[config.mk]
export PLATFORM = asap7
export DESIGN_NAME = ex_muldiv_unit
export DESIGN_NICKNAME = d
export VERILOG_FILES = /design/src/rtl/ex_muldiv_unit.sv
export SDC_FILE = /design/constraint.sdc
export NUM_CORES = 1
export LEC_CHECK = 0
export BUFFER_PORTS_ARGS = -buffer_cell BUFx4_ASAP7_75t_R
export CORE_ASPECT_RATIO = 0.6
export CORE_UTILIZATION = 60
export CORNER = BC
export CTS_BUF_LIST = BUFx2_ASAP7_75t_R BUFx4_ASAP7_75t_R BUFx8_ASAP7_75t_R
export DETAILED_ROUTE_END_ITERATION = 10
export PLACE_DENSITY_LB_ADDON = 0.2
export SYNTH_ARGS = -nofsm -noshare
export SYNTH_HDL_FRONTEND = slang
export SYNTH_SLANG_ARGS = --single-unit
[constraint.sdc]
# times in ps, capacitances in fF
create_clock -name clk -period 1110 [get_ports clk]
set_input_delay 222 -clock clk [delete_from_list [all_inputs] [get_ports clk]]
set_output_delay 222 -clock clk [all_outputs]
set_load 5 [all_outputs]
[src/rtl/ex_muldiv_unit.sv]
// Iterative RV32M multiply/divide unit for the EX stage.
// Radix-2 shift-add multiply and restoring shift-subtract divide share one
// hi/lo register pair; one bit is processed per cycle and the signed result
// is fixed up on the final iteration into a registered result.
module ex_muldiv_unit #(
    parameter int XLEN = 32
) (
    input  logic            clk,
    input  logic            reset,
    input  logic            start_i,
    input  logic [2:0]      funct3_i,
    input  logic [XLEN-1:0] a_i,
    input  logic [XLEN-1:0] b_i,
    input  logic            flush_i,
    output logic            stall_o,
    output logic            busy_o,
    output logic            done_o,
    output logic [XLEN-1:0] result_o
);

    localparam int CNT_W = $clog2(XLEN) + 1;
    localparam logic [CNT_W-1:0] LAST_CNT = CNT_W'(XLEN - 1);
    localparam logic [XLEN-1:0]  ONE      = XLEN'(1);
    localparam logic [XLEN-1:0]  INT_MIN  = {1'b1, {(XLEN-1){1'b0}}};

    typedef enum logic [1:0] {IDLE, BUSY, DONE} state_t;

    state_t            state, state_nxt;
    logic [CNT_W-1:0]  count;
    logic [2:0]        op;
    logic [XLEN-1:0]   hi, lo, opnd;
    logic              neg;
    logic              special;
    logic [XLEN-1:0]   special_val;

    // two's complement negation when n is set, XLEN wide
    function automatic logic [XLEN-1:0] cneg(input logic [XLEN-1:0] v, input logic n);
        return n ? (~v + ONE) : v;
    endfunction

    // two's complement negation when n is set, 2*XLEN wide product
    function automatic logic [2*XLEN-1:0] cneg_wide(input logic [2*XLEN-1:0] v, input logic n);
        return n ? (~v + {{XLEN{1'b0}}, ONE}) : v;
    endfunction

    // operand decode at start: signedness, magnitudes, result sign, special cases
    logic            a_sgn, b_sgn, a_neg, b_neg, neg_start;
    logic [XLEN-1:0] a_mag, b_mag;
    logic            div_zero, div_ovf;
    logic            accept, last_iter;

    assign a_sgn     = (funct3_i == 3'd1) || (funct3_i == 3'd2) || (funct3_i == 3'd4) || (funct3_i == 3'd6);
    assign b_sgn     = (funct3_i == 3'd1) || (funct3_i == 3'd4) || (funct3_i == 3'd6);
    assign a_neg     = a_sgn & a_i[XLEN-1];
    assign b_neg     = b_sgn & b_i[XLEN-1];
    assign a_mag     = cneg(a_i, a_neg);
    assign b_mag     = cneg(b_i, b_neg);
    // REM takes the dividend's sign; everything else signs by a^b (zero for unsigned ops)
    assign neg_start = (funct3_i[2] & funct3_i[1]) ? a_neg : (a_neg ^ b_neg);
    assign div_zero  = funct3_i[2] && (b_i == '0);
    assign div_ovf   = funct3_i[2] && !funct3_i[0] && (a_i == INT_MIN) && (b_i == '1);

    assign accept    = (state == IDLE) && start_i && !flush_i;
    assign last_iter = (state == BUSY) && !flush_i && (count == LAST_CNT);

    // one iteration step of the shared datapath
    logic [XLEN:0]   mul_sum, div_shift, div_diff;
    logic            div_ok;
    logic [XLEN-1:0] hi_nxt, lo_nxt, res_nxt;
    logic [2*XLEN-1:0] prod_s;

    always_comb begin
        mul_sum   = {1'b0, hi} + {1'b0, (lo[0] ? opnd : '0)};
        div_shift = {hi, lo[XLEN-1]};
        div_diff  = div_shift - {1'b0, opnd};
        div_ok    = ~div_diff[XLEN];
        if (op[2]) begin
            hi_nxt = div_ok ? div_diff[XLEN-1:0] : div_shift[XLEN-1:0];
            lo_nxt = {lo[XLEN-2:0], div_ok};
        end else begin
            hi_nxt = mul_sum[XLEN:1];
            lo_nxt = {mul_sum[0], lo[XLEN-1:1]};
        end
        prod_s = cneg_wide({hi_nxt, lo_nxt}, neg);
        if (special)
            res_nxt = special_val;
        else if (op[2])
            res_nxt = op[1] ? cneg(hi_nxt, neg) : cneg(lo_nxt, neg);
        else if (op == 3'd0)
            res_nxt = prod_s[XLEN-1:0];
        else
            res_nxt = prod_s[2*XLEN-1:XLEN];
    end

    // state register
    always_ff @(posedge clk) begin
        if (reset) state <= IDLE;
        else       state <= state_nxt;
    end

    // next-state logic
    always_comb begin
        state_nxt = state;
        case (state)
            IDLE:    if (accept) state_nxt = BUSY;
            BUSY:    if (flush_i) state_nxt = IDLE;
                     else if (count == LAST_CNT) state_nxt = DONE;
            DONE:    state_nxt = IDLE;
            default: state_nxt = IDLE;
        endcase
    end

    // operand latch at accept, iteration while busy, result capture on the last step
    always_ff @(posedge clk) begin
        if (reset) begin
            count       <= '0;
            op          <= '0;
            hi          <= '0;
            lo          <= '0;
            opnd        <= '0;
            neg         <= 1'b0;
            special     <= 1'b0;
            special_val <= '0;
            result_o    <= '0;
        end else if (accept) begin
            count       <= '0;
            op          <= funct3_i;
            hi          <= '0;
            lo          <= funct3_i[2] ? a_mag : b_mag;
            opnd        <= funct3_i[2] ? b_mag : a_mag;
            neg         <= neg_start;
            special     <= div_zero | div_ovf;
            if (div_zero)
                special_val <= funct3_i[1] ? a_i : '1;
            else
                special_val <= funct3_i[1] ? '0 : a_i;
        end else if ((state == BUSY) && !flush_i) begin
            count <= count + CNT_W'(1);
            hi    <= hi_nxt;
            lo    <= lo_nxt;
            if (last_iter) result_o <= res_nxt;
        end
    end

    assign busy_o  = (state != IDLE);
    assign done_o  = (state == DONE);
    assign stall_o = accept || (state == BUSY);

endmodule
# Yosys cells after proc, flatten, opt, wreduce, memory -nomap -nowiden

Cells that the tools add are included.
W data, S select, Z words.

Multiplexer cells: 25
Divide/modulo/power cells: 0
Order comparisons: 0
Reductions and logical operators: 24
Eq/ne operators: 11
Shift-type cells: 0
Bitwise operators: 12
$mul: 0
Add/subtract/negate cells: 8

Operators with widths:

| kind                    | count |
|---|---|
| $mux W32                | 19 |
| $add A32 B1 Y32 const B | 4 |
| $not A32 Y32            | 4 |
| $add A64 B1 Y64 const B | 1 |
| $eq A32 B32 Y1 const B  | 2 |
| $mux W64                | 1 |
| $not A64 Y64            | 1 |
| $add A32 B32 Y33        | 1 |
| $sub A33 B32 Y33        | 1 |
| $logic_not A32 Y1       | 1 |
| $logic_and A1 B1 Y1     | 8 |
| $add A6 B1 Y6 const B   | 1 |
| $eq A3 B3 Y1 const B    | 2 |
| $eq A6 B5 Y1 const B    | 1 |
| $logic_or A1 B1 Y1      | 6 |
| $mux W2                 | 3 |
| $pmux W2 S2             | 1 |
| $reduce_bool A2 Y1      | 2 |
| $and A1 B1 Y1           | 3 |
| $eq A3 B1 Y1 const B    | 1 |
| $eq A3 B2 Y1 const B    | 1 |
| $logic_not A3 Y1        | 1 |
| $ne A3 B3 Y1 const B    | 1 |
| $reduce_and A3 Y1       | 1 |
| other kinds (11)        | 13 |

Register bits after elaboration: 173
Output and inout port bits: 35
Bits in latches: 0
Memories: 0
Logic and storage cells: 90
Input bits: 71
Bits in writable memories: 0
Bits in read-only memories: 0

# Depth between registers and ports, before layout

Depth in word-level cells: 9
Mapped depth: 23

# Least setup slack after synthesis

OpenSTA, ideal clock, no wires.

Path type: input to register
Start point: in b_i[0]
End point: reg special_val[10]
Stages on the path: 17
Library setup time: 14.7 ps
Path slack: 447.6 ps
Data arrival time: 647.7 ps
Path through: BUFx6f OR5x1 OR5x1 OR2x2 OR4x2 OR3x2 OR4x2 OR4x2 OR3x2 OR3x1 OR2x2 OR3x2 OR4x1 BUFx6f BUFx12f MAJx2 AOI21x1

Cells in the longest elaborated chain, start to end: 3

RTL lines:

| what                 | RTL line | RTL |
|---|---|---|
| from (decl)          | 13       | `input logic [XLEN-1:0] b_i,` |
| $logic_not A32 Y1    | 60       | `assign div_zero = funct3_i[2] && (b_i == '0);` |
| $logic_and A1 B1 Y1  | 60       |  |
| $mux W32             | 133      | `if (div_zero)` |
| to (signal assigned) | 134      | `special_val <= funct3_i[1] ? a_i : '1;` |
| to (signal assigned) | 136      | `special_val <= funct3_i[1] ? '0 : a_i;` |
| to (decl)            | 34       | `logic [XLEN-1:0] special_val;` |

No other way between the ends.
A chain may end at the register's enable or synchronous reset.

# Worst setup path in the final report

Start point: in b_i[3]
End point: reg special_val[30]

Same word-level chain as after synthesis.

==> out/qor.yml <==
switching_power_mw: 0.4081
flow.area_growth_from_synthesis_pct: 1.526
worst_skew_pair.late_latency_ps: 57
cts_sinks: 173
grtUsageTotal_pct: 17.52
clk_pin_slew_worst_paths_ps: 16
placed_cells: 2812
m4_usage_pct: 11.22
synth-seq-area-share_pct: 15.66
die_area_um2: 636.5
first_global_vias: 22950
min_from: "result_o[23]$_SDFFE_PP0P_"
remaining_drc_errors: 0
min_delay_path_depth: 1
clock_buffers_created_by_tritoncts: 17
final_max_slew_viol_count: 0
number_of_standard_cells_in_the_final_layout_excluding_fillers: 2845
m3_track_demand_over_resource_pct: 28.43
clock_power_share_pct: 20.7
yosys_warnings: 1
post_synth_xor_area_fraction_pct: 12.50
p_seq_share_pct: 28.5
worstPathArrival_ps: 711
outcome: "completed"
critPathKind: "in2reg"
reg2reg_from: "lo[0]$_SDFFE_PP0P_"
crit_path_top_delay_cell: "OR5x1_ASAP7_75t_R"
netSwitchingFraction_pct: 41.41
setup.worst_path.start_class: "primary input"
synth-adder-area-share_pct: 2.082
synthesis.instances: 2768
timing.clock.skew_ps: 6.455
post_synth.cell_area_avg_um2: 0.1164
routabilityCongestion: 0.6541
pre_cts_ws_ps: 398.8
period_share_pct: 60.55
design.portCount: 106
main_combinational_cell_family_by_area_after_synthesis: "compound AO/OA/AOI/OAI gates"
wl_um: 9523
timing.final.hold_violations: 0
timing.critical_path.fanout_max: 33
synth-compound-area-share_pct: 33.93
placement.io_buffers: 105
reg2reg_slack_ps: 462
cts_buffer_depth: 2
core_area_um2: 532.1
antenna_violating_nets_post_route: 0
leakage_nw: 229.1
worstPathRequired_ps: 1149
timing.critical_path.from: "b_i[3]"
most_common_library_cell_in_the_layout_ignoring_fill_and_taps: "AO21x1_ASAP7_75t_R"
global_route_wire_length_before_repair_um: 13630
worst_hold_path.endpoint: "result_o[23]$_SDFFE_PP0P_"
synth_ff_type: "DFFHQNx1_ASAP7_75t_R"
layout.core_utilization_pct: 61.45
internal_power_mw: 0.5773
post_cts.repair.setup_buffers: 0
most_used_routing_layer: "M2"
synthesis.area_um2: 322.1
fin_tns_setup_ps: 0
cts.htree.levels: 4
clock.fmax_mhz: 1488
finalSetupViolations: 0
placement_rows: 66
cts.root.buffer_cell: "BUFx8_ASAP7_75t_R"
yosys_register_bits: 173
grt_max_degree: 111
placed_cell_area_um2: 320.4
diodes: 0
die-height_um: 19.95
worst_slack_setup_final_ps: 437.9
post_synth_num_cell_types: 47
power_frac_comb_pct: 50.7
final_cell_area_um2: 327.0
grt_overflow: 0
worstPathCellList: "BUFx4, OR5x1, OR5x1, OR2x2, OR4x2, OR3x2, OR4x2, OR4x2, OR3x2, OR3x1, OR2x2, OR3x2, OR4x1, BUFx3, MAJx2, AOI21x1"
power.density_cell_area_mw_per_mm2: 3014
post_route_cells_drive_above_1_share_pct: 39.87
critPathCaptureType: "flip-flop"
mappedNetlistNets: 2841
max_slew.worst_pin.slew_ps: 276.7
drt_first_pass_iters: 5
grt_setup_unrepaired: "false"
worst_path_largest_cell_delay_ps: 40
dr.first_iter.drc_count: 811
ctsResizeCount: 0
routedWlPerCell_um: 3.347
tritoncts_clock_tree: "done"
cts_hold_buffers: 0
r2r.worst_path.cells: 15
vias_per_cell: 9.759
post_detail_place_hpwl_um: 7351
initial_utilization_pct: 60.52
slew-limit-headroom_pct: 13.52
nNetsFinal: 2739
grt_util_m2_pct: 44.53
synth-simple-area-share_pct: 27.82
ir_drop_mv: 1.407
layout_min_cycle_time_ps: 672.1
async_flop_share_pct: 0
hp-class: "reg2reg"
max_cap_violations: 0
rr_endpoint: "result_o[27]$_SDFFE_PP0P_"
mostFrequentLayoutCells: "AO21x1_ASAP7_75t_R (268), AND2x2_ASAP7_75t_R (212), XNOR2x2_ASAP7_75t_R (191)"
dieWidth_um: 31.91
via_count: 27760
[per-stage QoR]
step / power, mW / hold WS [ps]
2_1_floorplan: 0.7124 / 40.69
3_3_place_gp: 0.7689 / 42.49
3_5_place_dp: 0.7749 / 42.33
4_1_cts: 0.9713 / 43.22
5_1_grt: 1.003 / 45.68
6_report: 0.9857 / 43.73
[worst max-delay path: cells and delay by family]
family / cells / cell delay, ps
buffers and inverters: 2 / 49
adder cells (fa/ha/maj): 1 / 36
AND/OR/NAND/NOR: 12 / 365
AO/OA/AOI/OAI: 1 / 9
[cell usage after synthesis, types with 4 or more instances]
library cell	n	share of area (%)
AND2x2_ASAP7_75t_R	212	5.8
AND3x1_ASAP7_75t_R	153	4.2
AND4x1_ASAP7_75t_R	55	1.7
AND5x1_ASAP7_75t_R	21	0.76
AO211x2_ASAP7_75t_R	8	0.58
AO21x1_ASAP7_75t_R	268	7.3
AO221x1_ASAP7_75t_R	67	3.0
AO22x1_ASAP7_75t_R	21	0.86
AO31x2_ASAP7_75t_R	19	1.4
AO32x1_ASAP7_75t_R	40	1.4
AOI211x1_ASAP7_75t_R	42	2.3
AOI21x1_ASAP7_75t_R	80	2.9
AOI221x1_ASAP7_75t_R	8	0.51
AOI22x1_ASAP7_75t_R	6	0.27
BUFx2_ASAP7_75t_R	222	5.0
BUFx3_ASAP7_75t_R	7	0.19
BUFx6f_ASAP7_75t_R	6	0.27
DFFHQNx1_ASAP7_75t_R	173	16
INVx1_ASAP7_75t_R	158	2.1
MAJx2_ASAP7_75t_R	48	2.0
NAND2x1_ASAP7_75t_R	161	4.4
NAND3x1_ASAP7_75t_R	16	0.80
NOR2x1_ASAP7_75t_R	121	3.3
NOR3x1_ASAP7_75t_R	20	1.0
OA211x2_ASAP7_75t_R	152	5.5
OA21x2_ASAP7_75t_R	123	3.9
OA22x2_ASAP7_75t_R	5	0.23
OA31x2_ASAP7_75t_R	10	0.68
OAI21x1_ASAP7_75t_R	58	2.1
OAI22x1_ASAP7_75t_R	15	0.68
OR2x2_ASAP7_75t_R	62	1.7
OR3x1_ASAP7_75t_R	93	2.5
OR3x4_ASAP7_75t_R	5	0.20
OR4x1_ASAP7_75t_R	26	0.82
OR4x2_ASAP7_75t_R	4	0.14
OR5x1_ASAP7_75t_R	13	0.47
XNOR2x2_ASAP7_75t_R	191	9.5
XOR2x2_ASAP7_75t_R	60	3.0
[power by group through the flow]
stage	registers (mW)	logic, mW	clock network [mW]
finish	0.281	0.500	0.204
global placement	0.288	0.481	0
CTS	0.280	0.487	0.204
detailed placement	0.289	0.486	0
floorplan	0.267	0.445	0
global route	0.282	0.510	0.211
[cell families after synthesis]
kind of cell / Yosys count
and+or+nand+nor: 965
AOI/OAI and AO/OA: 929
buffers and inverters: 400
xor gates and xnor gates: 251
DFF: 173
adders and majority gates: 50
[sequential cells by signal, indices dropped and copies added, names as in the netlist]
signal	flops
hi	32
lo	32
opnd	32
result_o	32
special_val	32
count	6
op	3
state	2
neg	1
special	1
[metal layers]
layer | wire (µm) | vias up
M7 | 0 | -
M6 | 41 | 0
M5 | 161 | 22
M4 | 2092 | 245
M3 | 3778 | 2979
M2 | 3448 | 14750
M1 | - | 9769
[layout make-up]
type                       count  area (µm²)
tap                          166       4.841
inverter                     159       6.984
sequential                   173       50.49
clock buffer                  17       2.974
clock inverter                15       3.266
fill                        2889       205.2
multi-input combinational   2195       245.9
timing repair buffer         120       12.55
[worst max path at each step]
stage	endpoint	slack, ps	depth (start not counted)
finish	special_val[30]$_SDFFE_PP0P_	438	16
global route	special_val[30]$_SDFFE_PP0P_	437	16
global placement	special_val[19]$_SDFFE_PP0P_	401	16
detailed placement	special_val[31]$_SDFFE_PP0P_	399	16
floorplan	special_val[10]$_SDFFE_PP0P_	448	17
CTS	special_val[31]$_SDFFE_PP0P_	451	16
Note: power is estimated with default switching activity, not from simulation.
